--- config.mk ---
export PLATFORM = ihp-sg13g2
export DESIGN_NAME = acc_kernel_launcher
export DESIGN_NICKNAME = d
export VERILOG_FILES = /design/src/rtl/acc_kernel_launcher.sv
export SDC_FILE = /design/constraint.sdc
export NUM_CORES = 1
export LEC_CHECK = 0
export BUFFER_PORTS_ARGS = -buffer_cell sg13g2_buf_2
export CAP_MARGIN = 10
export CORE_MARGIN = 24
export CORE_UTILIZATION = 35
export CTS_CLUSTER_DIAMETER = 30
export DETAILED_ROUTE_END_ITERATION = 10
export GPL_TIMING_DRIVEN = 0
export PLACE_DENSITY = 0.57
export REMOVE_ABC_BUFFERS = 1
export SLEW_MARGIN = 5
export SYNTH_ARGS = -nofsm -noshare
export SYNTH_HDL_FRONTEND = slang
export SYNTH_SLANG_ARGS = --single-unit
--- constraint.sdc ---
create_clock -name clk -period 4.3 [get_ports clk]
set_input_delay 0.86 -clock clk [delete_from_list [all_inputs] [get_ports clk]]
set_output_delay 0.86 -clock clk [all_outputs]
set_load 0.02 [all_outputs]
--- src/rtl/acc_kernel_launcher.sv ---
// acc_kernel_launcher: ap_ctrl_chain initiator that runs a batch of kernel launches with bounded outstanding runs; optional watchdog via ACC_LAUNCHER_WDT_EN
module acc_kernel_launcher #(
  parameter int CNT_W      = 16,
  parameter int MAX_OUT    = 2,
  parameter int WDT_CYCLES = 65535
) (
  input  logic             clk,
  input  logic             rst_n,
  input  logic             cmd_start,
  input  logic [CNT_W-1:0] cmd_num_runs,
  output logic             cmd_busy,
  output logic             cmd_done,
  output logic             cmd_err,
  output logic [CNT_W-1:0] runs_done,
  output logic             ap_start,
  output logic             ap_continue,
  input  logic             ap_ready,
  input  logic             ap_done,
  input  logic             ap_idle
);
  typedef enum logic [1:0] {IDLE, ISSUE, DRAIN, DONE} state_t;
  state_t r_state, w_next;
  logic [CNT_W-1:0] r_num, r_issued, r_completed, w_out;
  logic r_err, w_run, w_acc, w_cmp, w_spur, w_launch, w_wdt_hit, w_unused;
  assign w_unused    = ap_idle;
  assign w_run       = r_state == ISSUE || r_state == DRAIN;
  assign w_out       = r_issued - r_completed;
  assign ap_start    = r_state == ISSUE && r_issued < r_num && w_out < CNT_W'(MAX_OUT);
  assign ap_continue = ap_done && w_run && r_issued != r_completed;
  assign w_acc       = ap_start && ap_ready;
  assign w_cmp       = ap_continue;
  assign w_spur      = ap_done && !ap_continue && r_state != IDLE;
  assign w_launch    = r_state == IDLE && cmd_start;
  assign cmd_busy    = r_state != IDLE;
  assign cmd_done    = r_state == DONE;
  assign cmd_err     = r_err;
  assign runs_done   = r_completed;
`ifdef ACC_LAUNCHER_WDT_EN
  localparam int WDT_W = $clog2(WDT_CYCLES + 1);
  logic [WDT_W-1:0] r_wdt;
  logic w_stall;
  assign w_stall   = w_run && !w_acc && !w_cmp;
  assign w_wdt_hit = w_stall && r_wdt == WDT_W'(WDT_CYCLES - 1);
  // Watchdog counts consecutive cycles without kernel progress while a batch runs
  always_ff @(posedge clk or negedge rst_n)
    if (!rst_n) r_wdt <= '0;
    else        r_wdt <= w_stall ? r_wdt + 1'b1 : '0;
`else
  localparam int unused_wdt = WDT_CYCLES;
  assign w_wdt_hit = 1'b0;
`endif
  // State register
  always_ff @(posedge clk or negedge rst_n)
    if (!rst_n) r_state <= IDLE;
    else        r_state <= w_next;
  // Next state: launch, issue until all accepted, drain until all done, one-cycle done
  always_comb begin
    w_next = r_state;
    unique case (r_state)
      IDLE:    if (cmd_start) w_next = cmd_num_runs == '0 ? DONE : ISSUE;
      ISSUE:   if (r_issued == r_num) w_next = DRAIN;
      DRAIN:   if (r_completed == r_num) w_next = DONE;
      default: w_next = IDLE;
    endcase
    if (w_wdt_hit) w_next = DONE;
  end
  // Batch counters and sticky error; a launch reloads everything
  always_ff @(posedge clk or negedge rst_n)
    if (!rst_n) begin
      r_num       <= '0;
      r_issued    <= '0;
      r_completed <= '0;
      r_err       <= 1'b0;
    end else if (w_launch) begin
      r_num       <= cmd_num_runs;
      r_issued    <= '0;
      r_completed <= '0;
      r_err       <= 1'b0;
    end else begin
      r_issued    <= r_issued + CNT_W'(w_acc);
      r_completed <= r_completed + CNT_W'(w_cmp);
      if (w_spur || w_wdt_hit) r_err <= 1'b1;
    end
endmodule

--- ihp-sg13g2_excerpts/config.mk ---
# Excerpt of ihp-sg13g2/config.mk
# The design's config.mk overrides what is set with ?=.
export DONT_USE_CELLS += \
sg13g2_lgcp_1 \
sg13g2_sighold \
sg13g2_slgcp_1 \
sg13g2_dfrbp_2
export CORE_MARGIN ?= 17.5
export PLACE_DENSITY ?= 0.65
export MIN_ROUTING_LAYER    ?= Metal2
export MAX_ROUTING_LAYER    ?= Metal5
--- ihp-sg13g2_excerpts/tech.lef ---
# Excerpt of ihp-sg13g2/lef/sg13g2_tech.lef
LAYER Metal1
  TYPE ROUTING ;
  DIRECTION HORIZONTAL ;
  PITCH 0.42 ;
  WIDTH 0.16 ;
END Metal1
LAYER Metal2
  TYPE ROUTING ;
  DIRECTION VERTICAL ;
  PITCH 0.48 ;
  WIDTH 0.20 ;
END Metal2
LAYER Metal3
  TYPE ROUTING ;
  DIRECTION HORIZONTAL ;
  PITCH 0.42 ;
  WIDTH 0.20 ;
END Metal3
LAYER Metal4
  TYPE ROUTING ;
  DIRECTION VERTICAL ;
  PITCH 0.48 ;
  WIDTH 0.20 ;
END Metal4
LAYER Metal5
  TYPE ROUTING ;
  DIRECTION HORIZONTAL ;
  PITCH 0.42 ;
  WIDTH 0.20 ;
END Metal5
# Excerpt of ihp-sg13g2/lef/sg13g2_stdcell.lef
SITE CoreSite
  CLASS CORE ;
  SIZE 0.48 BY 3.78 ;
END CoreSite
--- ihp-sg13g2_excerpts/setRC.tcl ---
# Excerpt of ihp-sg13g2/setRC.tcl
# Resistance in kohm and capacitance in pF, per um of wire. Final timing uses extracted values instead.
set_layer_rc -layer Metal2 -resistance 2.53519E-03 -capacitance 1.69121E-04
set_layer_rc -layer Metal3 -resistance 1.54329E-03 -capacitance 1.82832E-04
set_layer_rc -layer Metal4 -resistance 6.31424E-04 -capacitance 1.66454E-04
set_layer_rc -layer Metal5 -resistance 6.84051E-04 -capacitance 8.57431E-05
set_wire_rc -signal -resistance 2.07259E-03 -capacitance 1.73072E-04
set_wire_rc -clock -resistance 2.48603E-03 -capacitance 1.44812E-04
--- ihp-sg13g2_excerpts/cells.lib ---
/* Excerpt of the cell library that the flow read, with its values unchanged. Cells: for some kinds
   of gate, the type with the most total area after synthesis (run 1). It also covers part of the
   worst setup path after synthesis (run 1). Some of that path's arcs have their delay table, with
   only the index points near the path's slews and loads. Where several tables fit an arc's edges,
   the slowest sets its delay; tables that set no delay on this path are left out. Other cells,
   attributes and tables are omitted. */
/* ihp-sg13g2/lib/sg13g2_stdcell_typ_1p20V_25C.lib */
library (sg13g2_stdcell_typ_1p20V_25C) {
  delay_model : table_lookup;
  capacitive_load_unit (1,pf);
  leakage_power_unit : "1pW";
  time_unit : "1ns";
  voltage_unit : "1V";
  nom_temperature : 25;
  nom_voltage : 1.2;
  operating_conditions (sg13g2_stdcell_typ_1p20V_25C) {
    process : 1;
    temperature : 25;
    voltage : 1.2;
  }
  lu_table_template (TIMING_DELAY_7x7ds1) {
    variable_1 : input_net_transition;
    variable_2 : total_output_net_capacitance;
  }
  cell (sg13g2_a221oi_1) {
    area : 14.5152;
    pin (Y) {
      direction : "output";
      function : "!((A1*A2)+(B1*B2)+C1)";
      max_capacitance : 0.3;
      timing () {
        related_pin : "A1";
        timing_sense : negative_unate;
        timing_type : combinational;
        when : "(A2 * B1 * !B2 * !C1)";
        cell_rise (TIMING_DELAY_7x7ds1) {
          index_1 ("0.0186, 0.0966");
          index_2 ("0.001, 0.0234");
          values ( \
            "0.10679, 0.30735", \
            "0.135137, 0.3378" \
          );
        }
      }
    }
    pin (A1) {
      direction : "input";
      capacitance : 0.00296655;
      rise_capacitance : 0.00294125;
      fall_capacitance : 0.00299185;
    }
    pin (A2) {
      direction : "input";
      capacitance : 0.00300247;
      rise_capacitance : 0.00305076;
      fall_capacitance : 0.00295419;
    }
    pin (B1) {
      direction : "input";
      capacitance : 0.00292453;
      rise_capacitance : 0.00291621;
      fall_capacitance : 0.00293285;
    }
    pin (B2) {
      direction : "input";
      capacitance : 0.00302059;
      rise_capacitance : 0.00308525;
      fall_capacitance : 0.00295594;
    }
    pin (C1) {
      direction : "input";
      capacitance : 0.0028559;
      rise_capacitance : 0.00293337;
      fall_capacitance : 0.00277843;
    }
  }
  cell (sg13g2_buf_16) {
    area : 45.36;
    pin (X) {
      direction : "output";
      function : "A";
      max_capacitance : 4.8;
      timing () {
        related_pin : "A";
        timing_sense : positive_unate;
        timing_type : combinational;
        cell_rise (TIMING_DELAY_7x7ds1) {
          index_1 ("0.0186, 0.0966, 0.174, 0.3294");
          index_2 ("0.001, 0.3744");
          values ( \
            "0.0559696, 0.129942", \
            "0.09361, 0.168776", \
            "0.118026, 0.195208", \
            "0.153532, 0.234971" \
          );
        }
      }
    }
    pin (A) {
      direction : "input";
      capacitance : 0.0170499;
      rise_capacitance : 0.0173358;
      fall_capacitance : 0.016764;
    }
  }
  cell (sg13g2_dfrbpq_1) {
    area : 48.9888;
    cell_leakage_power : 510.516;
    pin (Q) {
      direction : "output";
      function : "IQ";
      max_capacitance : 0.3;
      timing () {
        related_pin : "CLK";
        timing_sense : non_unate;
        timing_type : rising_edge;
        cell_rise (TIMING_DELAY_7x7ds1) {
          index_1 ("0.0186, 0.0966");
          index_2 ("0.0234, 0.039");
          values ( \
            "0.221556, 0.264872", \
            "0.259702, 0.303134" \
          );
        }
      }
    }
    pin (CLK) {
      direction : "input";
      capacitance : 0.00276968;
      rise_capacitance : 0.00296935;
      fall_capacitance : 0.00253673;
    }
    pin (D) {
      direction : "input";
      capacitance : 0.00141962;
      rise_capacitance : 0.00140953;
      fall_capacitance : 0.00142972;
    }
    pin (RESET_B) {
      direction : "input";
      capacitance : 0.00508666;
      rise_capacitance : 0.00509659;
      fall_capacitance : 0.00507838;
    }
    ff (IQ,IQN) {
      clear : "RESET_B'";
      clocked_on : "CLK";
      next_state : "D";
    }
  }
  cell (sg13g2_nand4_1) {
    area : 10.8864;
    pin (Y) {
      direction : "output";
      function : "!(A*B*C*D)";
      max_capacitance : 0.3;
      timing () {
        related_pin : "D";
        timing_sense : negative_unate;
        timing_type : combinational;
        cell_fall (TIMING_DELAY_7x7ds1) {
          index_1 ("0.0966, 0.174");
          index_2 ("0.001, 0.0234");
          values ( \
            "0.108794, 0.289985", \
            "0.1265, 0.313436" \
          );
        }
      }
    }
    pin (A) {
      direction : "input";
      capacitance : 0.00287103;
      rise_capacitance : 0.00290247;
      fall_capacitance : 0.00283958;
    }
    pin (B) {
      direction : "input";
      capacitance : 0.00301034;
      rise_capacitance : 0.00310698;
      fall_capacitance : 0.00291369;
    }
    pin (C) {
      direction : "input";
      capacitance : 0.00302907;
      rise_capacitance : 0.00313842;
      fall_capacitance : 0.00291972;
    }
    pin (D) {
      direction : "input";
      capacitance : 0.00299934;
      rise_capacitance : 0.00312127;
      fall_capacitance : 0.00287742;
    }
  }
  cell (sg13g2_nor2_1) {
    area : 7.2576;
    cell_leakage_power : 82.9235;
    pin (Y) {
      direction : "output";
      function : "!(A+B)";
      max_capacitance : 0.3;
      timing () {
        related_pin : "B";
        timing_sense : negative_unate;
        timing_type : combinational;
        cell_rise (TIMING_DELAY_7x7ds1) {
          index_1 ("0.0186, 0.0966, 0.174");
          index_2 ("0.001, 0.0234, 0.039");
          values ( \
            "0.0354437, 0.167884, 0.257977", \
            "0.0583183, 0.203188, 0.293381", \
            "0.0706742, 0.236449, 0.327929" \
          );
        }
      }
    }
    pin (A) {
      direction : "input";
      capacitance : 0.00304068;
      rise_capacitance : 0.00301218;
      fall_capacitance : 0.00306918;
    }
    pin (B) {
      direction : "input";
      capacitance : 0.00291906;
      rise_capacitance : 0.00299277;
      fall_capacitance : 0.00284534;
    }
  }
  cell (sg13g2_o21ai_1) {
    area : 9.072;
    cell_leakage_power : 126.64;
    pin (Y) {
      direction : "output";
      function : "!((A1+A2)*B1)";
      max_capacitance : 0.3;
      timing () {
        related_pin : "A2";
        timing_sense : negative_unate;
        timing_type : combinational;
        cell_fall (TIMING_DELAY_7x7ds1) {
          index_1 ("0.0186, 0.0966");
          index_2 ("0.001, 0.0234");
          values ( \
            "0.0393224, 0.133673", \
            "0.0625656, 0.168741" \
          );
        }
      }
    }
    pin (A1) {
      direction : "input";
      capacitance : 0.00337155;
      rise_capacitance : 0.00346418;
      fall_capacitance : 0.00327892;
    }
    pin (A2) {
      direction : "input";
      capacitance : 0.0033406;
      rise_capacitance : 0.00352754;
      fall_capacitance : 0.00315366;
    }
    pin (B1) {
      direction : "input";
      capacitance : 0.00320963;
      rise_capacitance : 0.00329962;
      fall_capacitance : 0.00311964;
    }
  }
  cell (sg13g2_xnor2_1) {
    area : 14.5152;
    cell_leakage_power : 194.767;
    pin (Y) {
      direction : "output";
      function : "!(A^B)";
      max_capacitance : 0.3;
    }
    pin (A) {
      direction : "input";
      capacitance : 0.00562179;
      rise_capacitance : 0.00565498;
      fall_capacitance : 0.0055886;
    }
    pin (B) {
      direction : "input";
      capacitance : 0.00508831;
      rise_capacitance : 0.00510961;
      fall_capacitance : 0.00506701;
    }
  }
}
Yosys cells after proc, flatten, opt, wreduce, memory -nomap -nowiden
Index checks and enable logic that the tools add are counted.

Multiplexer cells: 9. Magnitude comparators: 2. Reductions and logical operators: 15. Equality and inequality tests: 9. Add/sub/neg operators: 3.

Operators by type and width (count): $add 16x1->16 (2); $eq 16x16->1 (2); $mux 16 (2); $logic_not 16->1 (1); $lt 16x16->1 (1); $lt 16x2->1 const B (1); $ne 16x16->1 (1); $sub 16x16->16 (1); $logic_and 1x1->1 (8); $mux 2 (4); $pmux 2 s3 (1); $eq 2x2->1 const B (2); $ne 2x1->1 const B (2); $reduce_bool 2->1 (2); $reduce_and 3->1 (1); $eq 2x1->1 const B (1); $logic_not 2->1 (1); $mux 1 (2); $ne 2x2->1 const B (1); $logic_not 1->1 (1); $logic_or 1x1->1 (1).

Word-level logic and storage cells: 43. Output and inout port bits: 21. Bits of input ports: 22. Bits in registers: 51.

Depth between registers and ports, before layout
Gate-level depths: netlist (run 1).

Depth after elaboration: 9. Mapped depth: 15.

Worst setup path before layout (run 1)
OpenSTA, ideal clock, no wires.

Kind: reg-to-output. Start: reg r_completed[0], in the netlist runs_done[0]. End: out ap_start. Arrival: 1.840 ns. Path buffers: 2. Setup slack: 1.600 ns. Data required time: 3.440 ns. Cell stages (with the launch flop): 12. Cells stage by stage: dfrbpq_1 -> buf_16 -> nor2b_2 -> o21ai_1 -> a221oi_1 -> buf_8 -> o21ai_1 -> o21ai_1 -> nand4_1 -> nor4_2 -> nand4_1 -> nor2_1.

Word-level cells in the longest chain between the ends: 3.

Ends and longest elaborated chain: from (decl) (line 23) `logic [CNT_W-1:0] r_num, r_issued, r_completed, w_out;`; from (signal assigned) (line 81) `r_completed <= r_completed + CNT_W'(w_cmp);`; $sub 16x16->16 (line 27) `assign w_out = r_issued - r_completed;`; $lt 16x2->1 (line 28) `assign ap_start = r_state == ISSUE && r_issued < r_num && w_out < CNT_W'(MAX_OUT);`; $logic_and 1x1->1 (line 28); to (decl) (line 15) `output logic ap_start,`.

No other way between the ends.

Worst setup path in the final report (run 1)
Same ends and word-level chain as after synthesis.

The excerpt's cells in the synthesized netlist (run 1)
Cells by type: dfrbpq_1 (count 51, area 2498.4 um^2); xnor2_1 (count 39, area 566.1 um^2); o21ai_1 (count 48, area 435.5 um^2); nor2_1 (count 51, area 370.1 um^2); nand4_1 (count 20, area 217.7 um^2); a221oi_1 (count 12, area 174.2 um^2); buf_16 (count 1, area 45.4 um^2); other types (33) (count 364, area 3835.4 um^2); total (count 586, area 8142.8 um^2).

Cell delays on the worst setup path before layout (run 1)
OpenSTA, ideal clock, no wires.

Kind: reg-to-output. Launch clock arrival: 0.0000 ns.

Arcs: dfrbpq_1 (arc CLK to Q, edges rise to rise, input slew 0.0000 ns, load 0.0373 pF, arc delay 0.2511 ns, arrival at the output 0.2511 ns); buf_16 (arc A to X, edges rise to rise, input slew 0.1589 ns, load 0.0286 pF, arc delay 0.1189 ns, arrival at the output 0.3701 ns); nor2b_2 (arc B_N to Y, edges rise to rise, input slew 0.0279 ns, load 0.0154 pF, arc delay 0.1256 ns, arrival at the output 0.4956 ns); o21ai_1 (arc A2 to Y, edges rise to fall, input slew 0.0816 ns, load 0.0113 pF, arc delay 0.1058 ns, arrival at the output 0.6014 ns); a221oi_1 (arc A1 to Y, edges fall to rise, input slew 0.0872 ns, load 0.0087 pF, arc delay 0.2014 ns, arrival at the output 0.8028 ns); buf_8 (arc A to X, edges rise to rise, input slew 0.1773 ns, load 0.0466 pF, arc delay 0.1377 ns, arrival at the output 0.9405 ns); o21ai_1 (arc A1 to Y, edges rise to fall, input slew 0.0430 ns, load 0.0082 pF, arc delay 0.0862 ns, arrival at the output 1.0267 ns); o21ai_1 (arc A2 to Y, edges fall to rise, input slew 0.0842 ns, load 0.0062 pF, arc delay 0.1212 ns, arrival at the output 1.1480 ns); nand4_1 (arc C to Y, edges rise to fall, input slew 0.1051 ns, load 0.0057 pF, arc delay 0.1455 ns, arrival at the output 1.2935 ns); nor4_2 (arc B to Y, edges fall to rise, input slew 0.1099 ns, load 0.0057 pF, arc delay 0.1629 ns, arrival at the output 1.4563 ns); nand4_1 (arc D to Y, edges rise to fall, input slew 0.1161 ns, load 0.0094 pF, arc delay 0.1818 ns, arrival at the output 1.6381 ns); nor2_1 (arc B to Y, edges fall to rise, input slew 0.1509 ns, load 0.0200 pF, arc delay 0.2023 ns, arrival at the output 1.8404 ns).

Arrival: 1.8404 ns. Data required time: 3.4400 ns. Setup slack: 1.5996 ns.

==> metrics.txt, run 1 <==
status finished clean; first-pass GRT wire length 29,400 µm; PwrDens 171 nW/µm²; Skew-Pair Late Insertion Delay 0.19 ns; mux cell area share after synthesis 4.26%; compound-gate portion of the synthesized area 12.6%; Tapcell Cnt 0; Worst Reg-to-Reg Cells 14; # setup viols final 0; gr ovfl total 0; Hold-fix buffers, CTS 0; largest family of logic cells by synthesized area simple AND/OR/NAND/NOR gates; f_max 295 MHz; Core ar. 22,400 µm²; Die ar. 40,200 µm²; routed length on Metal2 10,000 µm; WHS Path Cells 2; Pre-Repair DR Iteration Count 5; Ant. Diodes 0; top post-synthesis cells by area dfrbpq_1 31%, xnor2_1 7.0%, o21ai_1 5.3%; cells after synthesis 586; gpl congestion 0.487; WHS 0.337 ns; Max H-tree Level 3; Critical Path Start Type flip-flop; # nets final 656; Clock Sink Count 51; die width 201 µm; total negative slack 0 ns; dominant synthesized flop cell dfrbpq_1; final wirelength 19,200 µm; Fillers 1,477; CP Launch Point runs_done[0]; initial core utilization 36.3%; CP endpoint kind output pin; Synth top area share 30.7%; post-DR vias/cell 6.71; RSZ-0062 raised after global routing no; WS Path Type reg -> out; CTS Buf Count 9; max_cap viols 0; Netlist cell types 40; Total Routing Usage GR 6.46%; R2R setup slack 1.49 ns; Worst Path Required 3.44 ns; Yosys reg bits 51; vias in the first global route 4,329; r2r startpoint runs_done[0]; Final Hold Viols 0; Simple-Gate Fraction of Synth Area 31.4%; static leakage 902 nW; DR DRC count 0; critical path peak fanout 8; cell taking the most area after synthesis dfrbpq_1; post-CTS resize count 0; most frequent cells in the layout 51 x nor2_1, 51 x dfrbpq_1, 48 x o21ai_1, 48 x nand2_1, 45 x buf_1; Iteration-0 DRC Markers 239; Port Buf Inserts 41; HP Class reg -> reg; row count 39; Antenna Nets Post-Route 0; Seq/Total Area, Yosys 30.7%; clk slew on worst S/H paths 0.03 ns; Syn Std Cell Area 8140 µm²; XOR/XNOR Fraction of Synth Area 10.9%; initial antenna violation count 0; relative slew slack 79.0%; Via Count 4,273; worst slew pin tran 0.527 ns; setup repair bufs after CTS 0; Ys Warns 1; fin crit share 78.8%; clock root cell buf_8; max-fanout violation count 0; Die Ht 201 µm; Setup crit end ap_start; DR WL/cell 30.2 µm; Hold Startpoint cmd_err; clk_skew 0.00913 ns; largest net degree at the start of global routing 9; crit path time final 3.39 ns; wire length on Metal3 8340 µm; Top Ports 43; Metal4 wire len 789 µm; fin. max-slew vios 0; VDD IR max 3400 µV; share of cells above drive strength 1 10.4%; CP arrival 2.53 ns; TritonCTS clock tree built; CTS Buffer Depth 2; RR Endpoint r_issued[11]; Layout area overhead 3.32%; Avg Cell Area, Syn 13.9 µm²; placed wire-length estimate 15,700 µm
synth_stat cells, types with 12 or more instances:
cell      count
nand3_1      30
buf_1        20
xor2_1       22
dfrbpq_1     51
a21oi_1      27
nand4_1      20
nand2_1      48
nor4_1       19
o21ai_1      48
mux2_1       18
or3_1        12
buf_8        12
nor2b_1      17
a221oi_1     12
xnor2_1      39
nor2_1       51
nor3_1       12
inv_1        27
nand2b_1     22
report_power, final:
part	internal [mW]	switching, mW
Sequential	0.680	0.0369
Combinational	0.174	0.263
Clock	0.158	0.126
Total	1.01	0.426
state kept, by name, indices dropped and copies added, names as in the netlist:
register   count
cmd_err        1
r_issued      16
r_num         16
r_state        2
runs_done     16
worst min-delay path by stage:
| stage | end | slack, ns |
|---|---|---|
| after global placement | cmd_err | 0.32 |
| final | cmd_err | 0.34 |
| after floorplan | r_issued[15] | 0.30 |
| after CTS | r_issued[15] | 0.34 |
| after detailed placement | cmd_err | 0.33 |
| after global routing | cmd_err | 0.35 |
metal layers:
| layer | part of all wire (%) | track usage (%) |
|---|---|---|
| Metal2 | 52 | 16.2 |
| Metal3 | 43 | 10.2 |
| Metal4 | 4.1 | 0.145 |
| Metal5 | 0.32 | 0 |
area by class of cell:
| cell class | count | area, µm² | area share [%] |
|---|---|---|---|
| flip-flops and latches | 51 | 2500 | 29.7 |
| clock buffers | 9 | 212 | 2.52 |
| clock inverters | 5 | 27.2 | 0.323 |
| inverters | 29 | 161 | 1.92 |
| multi-input cells | 457 | 4820 | 57.2 |
| repair buffers | 86 | 699 | 8.30 |
kinds of logic (layout without fill, tap and decap cells):
family,count (synthesis),in the layout
AOI/OAI and AO/OA,101,101
xor gates and xnor gates,61,61
buffers and inverters,78,129
DFF,51,51
muxes,19,19
and+or+nand+nor,276,276
worst max-delay path, cell delays in order, from the launching register on:
cell and delay [ns]:
dfrbpq_1 0.29, nor2b_2 0.21, o21ai_1 0.14, a221oi_1 0.20, buf_1 0.16, buf_1 0.20
o21ai_1 0.13, o21ai_1 0.17, nand4_1 0.17, nor4_2 0.19, nand4_1 0.25, nor2_1 0.11
buf_2 0.13
per-stage QoR:
stage / cell area [µm²] / total power, mW / utilization, % / worst slack [ns] / instances
floorplan: 7480 / 1.00 / - / 1.05 / 537
global placement: 7850 / 1.13 / 35.0 / 0.458 / 578
detailed placement: 8170 / 1.16 / 36.4 / 1.12 / 623
CTS: 8410 / 1.44 / 37.5 / 0.905 / 637
global route: 8410 / 1.51 / 37.5 / 0.648 / 637
finish: 8410 / 1.44 / 37.5 / 0.913 / 637
No activity file was read; power rests on OpenSTA's default activity.
==> inputs of run 2 (changes only) <==
==> constraint.sdc (replaced) <==
create_clock -name clk -period 3.16 [get_ports clk]
set_input_delay 0.632 -clock clk [delete_from_list [all_inputs] [get_ports clk]]
set_output_delay 0.632 -clock clk [all_outputs]
set_load 0.02 [all_outputs]
==> run 2 against run 1 <==
Against the previous run: die area unchanged; flip-flop and latch count is the same; sequential share of layout area decreased by 0.15 points; worst hold slack barely moved; critical path type unchanged; combinational power up 38%; cell count is 0.63% higher; final area is 0.58% higher; global-route usage about the same; utilization is 0.22 points higher; clock skew is 0.00071 ns lower.
==> metrics.txt, run 2 (synthesis results as in run 1) <==
status finished clean; VDD IR max 4630 µV (+36%); Antenna Nets Post-Route 0 (unchanged); Hold-fix buffers, CTS 0 (unchanged); Critical Path Start Type flip-flop; fin crit share 92.7%; share of cells above drive strength 1 11.2% (+0.87 points); TritonCTS clock tree built; fin area 8460 µm² (+0.58%); total negative slack 0 ns (unchanged); Tapcell Cnt 0 (unchanged); CP arrival 2.30 ns (-0.23 ns); crit path time final 2.93 ns; clock root cell buf_8; Die Ht 201 µm (unchanged); Port Buf Inserts 41 (unchanged); Fillers 1,476 (-0.068%); Final Hold Viols 0 (unchanged); Hold Startpoint cmd_err; critical path peak fanout 8 (unchanged); Ant. Diodes 0 (unchanged); routed length on Metal2 10,100 µm (+0.48%); # setup viols final 0 (unchanged); Top Ports 43 (unchanged); worst hold endpoint cmd_err; Final WS setup 0.231 ns (-0.681 ns); Cell Area, Placed 8170 µm² (unchanged); initial core utilization 36.3% (unchanged); Skew-Pair Late Insertion Delay 0.18 ns (about the same); vias in the first global route 4,330 (+0.023%); Max H-tree Level 3 (unchanged); die width 201 µm (unchanged); Worst Reg-to-Reg Cells 14 (unchanged); Pre-Repair DR Iteration Count 5 (unchanged); Die ar. 40,200 µm² (unchanged); RR Endpoint r_issued[11]; Iteration-0 DRC Markers 242 (+1.3%); WHS 0.337 ns (-0.000288 ns); r2r startpoint runs_done[4]; relative slew slack 79.0% (about the same); clk slew on worst S/H paths 0.03 ns (about the same); gr ovfl total 0 (unchanged); HP Class reg -> reg; pre-CTS setup slack 0.209 ns (-0.912 ns); Metal4 wire len 834 µm (+5.7%); DR DRC count 0 (unchanged); max-fanout violation count 0 (unchanged); Total Routing Usage GR 6.46% (about the same); CP endpoint kind output pin; max_cap viols 0 (unchanged); most frequent cells in the layout 51 x nor2_1, 50 x dfrbpq_1, 48 x o21ai_1, 48 x nand2_1; initial antenna violation count 0 (unchanged); total power 1.97 mW (+37%); Via Count 4,260 (-0.30%); DR WL/cell 30.2 µm (-0.12%); CTS Buffer Depth 2 (unchanged); Layout area overhead 3.92%; commonest non-fill, non-tap cell in the layout nor2_1; RSZ-0062 raised after global routing no; wire length on Metal3 8350 µm (about the same); WHS Path Cells 2 (unchanged); Core ar. 22,400 µm² (unchanged); static leakage 900 nW (-0.30%); row count 39 (unchanged); largest net degree at the start of global routing 9 (unchanged); final wirelength 19,300 µm (+0.51%); first-pass GRT wire length 29,400 µm (about the same); Worst Path Required 2.53 ns (-0.91 ns); WS Path Type reg -> out; worst slew pin tran 0.526 ns (-0.00141 ns); PwrDens 232 nW/µm² (+36%); gpl congestion 0.487 (unchanged); Clock Sink Count 51 (unchanged); CTS Buf Count 9 (unchanged); CP Launch Point runs_done[4]; f_max 341 MHz; # nets final 660 (+0.61%); clk_skew 0.00842 ns (-0.000706 ns); post-DR vias/cell 6.65 (-0.93%); R2R setup slack 0.48 ns (-1.01 ns); placed wire-length estimate 15,700 µm (unchanged); fin. max-slew vios 0 (unchanged)
## run 2: changes by cell type in the layout (fill, tap and decap cells not counted), sizes merged
cell / before / now
buf: 95 / 99
## run 2: how the worst max path moves through the flow
stage / endpoint / slack, ns / cells after the start
CTS: ap_start / 0.05 / 12
floorplan: ap_start / 0.14 / 9
global placement: r_issued[13] / -0.67 / 10
finish: ap_start / 0.23 / 12
global route: ap_start / 0.02 / 12
detailed placement: ap_start / 0.21 / 12
## run 2: through the flow
stage,std cells,utilization (%)
6_report,641,37.7
5_1_grt,641,37.7
4_1_cts,638,37.5
3_5_place_dp,623,36.4
3_3_place_gp,578,35.0
2_1_floorplan,537,-
## run 2: where the power goes
group          switching, mW  internal [mW]
Clock                  0.171          0.214
Sequential            0.0502          0.926
Combinational          0.361          0.243
Total                  0.582           1.38
## run 2: final cells by class
class	count	area [µm²]	share of cell area (%)
multi-input combinational	457	4830	57.0
sequential	51	2500	29.5
timing repair buffer	90	735	8.68
clock buffer	9	212	2.51
clock inverter	5	27.2	0.322
inverter	29	161	1.91
## run 2: layer usage
layer	vias to the layer above	part of all wire [%]	GRT usage, %
Metal1	2161	-	-
Metal2	1966	52	16.2
Metal3	129	43	10.2
Metal5	-	0.32	0
Metal4	4	4.3	0.145
## run 2: worst max-delay path, stage by stage (launching register included)
cell and delay [ns]:
dfrbpq_1 0.17, buf_1 0.15, buf_1 0.22, nand2b_1 0.14, a221oi_1 0.27, or4_1 0.18
a21o_1 0.10, a21o_1 0.15, nand4_1 0.13, nor4_2 0.17, nand4_1 0.21, nor2_1 0.10
buf_2 0.12
## run 2: timing repair
action,CTS,global route
pin swaps,1,3
setup endpoints to repair,1,1
setup buffers,1,3
resized for setup,0,6
endpoints found under the hold margin,0,0
==> inputs of run 3 (changes only) <==
--- a/config.mk
+++ b/config.mk
@@ -8,11 +8,11 @@
 export BUFFER_PORTS_ARGS = -buffer_cell sg13g2_buf_2
 export CAP_MARGIN = 10
 export CORE_MARGIN = 24
-export CORE_UTILIZATION = 35
+export CORE_UTILIZATION = 45
 export CTS_CLUSTER_DIAMETER = 30
 export DETAILED_ROUTE_END_ITERATION = 10
 export GPL_TIMING_DRIVEN = 0
-export PLACE_DENSITY = 0.57
+export PLACE_DENSITY = 0.69
 export REMOVE_ABC_BUFFERS = 1
 export SLEW_MARGIN = 5
 export SYNTH_ARGS = -nofsm -noshare
==> constraint.sdc (replaced) <==
create_clock -name clk -period 3.45 [get_ports clk]
set_input_delay 0.69 -clock clk [delete_from_list [all_inputs] [get_ports clk]]
set_output_delay 0.69 -clock clk [all_outputs]
set_load 0.02 [all_outputs]
==> run 3 against run 2 <==
Against the previous run: count of clock-buffer cells in the layout did not move; global-route usage rose by 0.97 points; highest routed layer unchanged; largest cell class unchanged; worst setup slack improved by 0.0034 ns; die area fell by 17%; utilization rose by 11 points; non-clock buffer count fell by 2.
==> metrics.txt, run 3 (synthesis results as in run 1) <==
status finished clean; final core utilization 48.3% (+11 points); final wirelength 18,200 µm (-5.6%); Final Hold Viols 0 (unchanged); placed wire-length estimate 14,900 µm (-4.8%); static leakage 582 nW (-35%); Critical Path Start Type flip-flop; Int Pwr 1.16 mW (-16%); worst slew pin tran 0.518 ns (-0.00725 ns); crit-path cells nor2b_2 > o21ai_1 > a221oi_1 > buf_1 > buf_1 > a21o_1 > a21o_1 > nand4_1 > nor4_1 > nand4_1 > buf_2 > nor2_1 > buf_2; post-CTS resize count 0 (unchanged); CP arrival 2.53 ns (+0.23 ns); Top Ports 43 (unchanged); RR Endpoint r_issued[11]; switch share 30.1% (+0.52 points); total negative slack 0 ns (unchanged); Core ar. 17,300 µm² (-23%); fin crit share 93.2%; Final WS setup 0.235 ns (+0.00337 ns); gr ovfl total 0 (unchanged); Layout area overhead 2.52%; initial antenna violation count 0 (unchanged); Worst Reg-to-Reg Cells 14 (unchanged); Setup crit end ap_start; max-fanout violation count 0 (unchanged); Pre-Repair DR Iteration Count 4 (-1); PwrDens 199 nW/µm² (-14%); Antenna Nets Post-Route 0 (unchanged); relative slew slack 79.3% (+0.29 points); CTS Buffer Depth 2 (unchanged); Via Count 4,382 (+2.9%); Port Buf Inserts 41 (unchanged); Psw 501 µW (-14%); max incr delay on CP 0.30 ns (+0.03 ns); f_max 311 MHz; Flop pwr share 53.4% (+3.8 points); die width 183 µm (-9.0%); family with the most delay on the worst path simple AND/OR/NAND/NOR gates; r2r startpoint runs_done[0]; Die ar. 33,300 µm² (-17%); Clock Sink Count 51 (unchanged); # nets final 658 (-0.30%); first-pass GRT wire length 28,600 µm (-2.8%); row count 34 (-13%); Max H-tree Level 3 (unchanged); Cell Area, Placed 8170 µm² (unchanged); vias in the first global route 4,289 (-0.95%); WS Path Type reg -> out; HP Class reg -> reg; Clock power frac 14.3% (-5.4 points); critical path peak fanout 8 (unchanged); max_cap viols 0 (unchanged); Hold-fix buffers, CTS 0 (unchanged); initial core utilization 47.1% (+11 points); Worst Path Required 2.76 ns (+0.23 ns); largest net degree at the start of global routing 9 (unchanged); TritonCTS clock tree built; WHS Path Cells 2 (unchanged); clock root cell buf_4; VDD IR max 2870 µV (-38%); combinational fraction of design power 32.3% (+1.6 points); total power 1.66 mW (-16%); clk_skew 0.00902 ns (+0.000604 ns); gpl congestion 0.504 (+3.4%); share of cells above drive strength 1 10.5% (-0.75 points); post-DR vias/cell 6.86 (+3.2%); DR WL/cell 28.5 µm (-5.4%); Iteration-0 DRC Markers 302 (+25%); crit path time final 3.22 ns; Total Routing Usage GR 7.43% (+0.97 points); Die Ht 183 µm (-9.0%); CP endpoint kind output pin; Ant. Diodes 0 (unchanged); fin. max-slew vios 0 (unchanged); CP bufs+invs 4 (+1); Crit-path slowest cell dfrbpq_1; most frequent cells in the layout 51 x nor2_1, 51 x dfrbpq_1, 48 x o21ai_1, 48 x nand2_1, 46 x buf_1; # setup viols final 0 (unchanged); R2R setup slack 0.59 ns (+0.11 ns); CP Launch Point runs_done[0]; Tapcell Cnt 0 (unchanged); pre-CTS setup slack 0.488 ns (+0.279 ns); fin area 8350 µm² (-1.4%); clk slew on worst S/H paths 0.05 ns (+0.02 ns); Skew-Pair Late Insertion Delay 0.24 ns (+0.06 ns); DR DRC count 0 (unchanged); cell count along the critical path 13 (+1); CTS Buf Count 9 (unchanged)
==> run 3: cell types whose count changed in the layout (fill, tap and decap cells not counted), sizes merged <==
cell  change
buf       -2
==> run 3: what timing repair did <==
action / 4_1_cts / 5_1_grt
setup endpoints to repair: 0 / 1
endpoints found under the hold margin: 0 / 0
setup buffers: 0 / 2
==> run 3: tightest hold or removal path, delay by kind of cell (launching register included) <==
family	cells	cell delay [ns]
DFF	1	0.19
AOI/OAI and AO/OA	1	0.09
buffers and inverters	1	0.03
==> run 3: worst min path at each step <==
stage | startpoint | endpoint | slack (ns)
detailed placement | cmd_err | cmd_err | 0.32
finish | cmd_err | cmd_err | 0.34
global placement | cmd_err | cmd_err | 0.32
CTS | cmd_err | cmd_err | 0.34
global route | cmd_err | cmd_err | 0.37
floorplan | r_issued[15] | r_issued[15] | 0.30
==> run 3: metal layers <==
layer   wire length [µm]  up-vias  track usage (%)
Metal5                29        -                0
Metal4              1010        4            0.348
Metal3              8000      171             11.4
Metal2              9200     2053             18.8
Metal1                 -     2154                -
==> run 3: final cells by class <==
type,instances,area [µm²]
fill,1080,8930
multi-input combinational,457,4820
sequential,51,2500
timing repair buffer,88,715
inverter,29,161
clock buffer,9,131
clock inverter,5,27.2
==> run 3: stage by stage <==
step / std cells / hold slack, ns
final: 639 / 0.339
after global routing: 639 / 0.368
after CTS: 637 / 0.342
after detailed placement: 623 / 0.324
after global placement: 578 / 0.323
after floorplan: 537 / 0.299
==> run 3: power by group through the flow <==
stage / clock [mW] / combinational, mW / sequential (mW)
detailed placement: 0 / 0.532 / 0.898
CTS: 0.243 / 0.534 / 0.887
global route: 0.266 / 0.588 / 0.892
global placement: 0 / 0.450 / 0.947
finish: 0.237 / 0.537 / 0.888
floorplan: 0 / 0.301 / 0.947
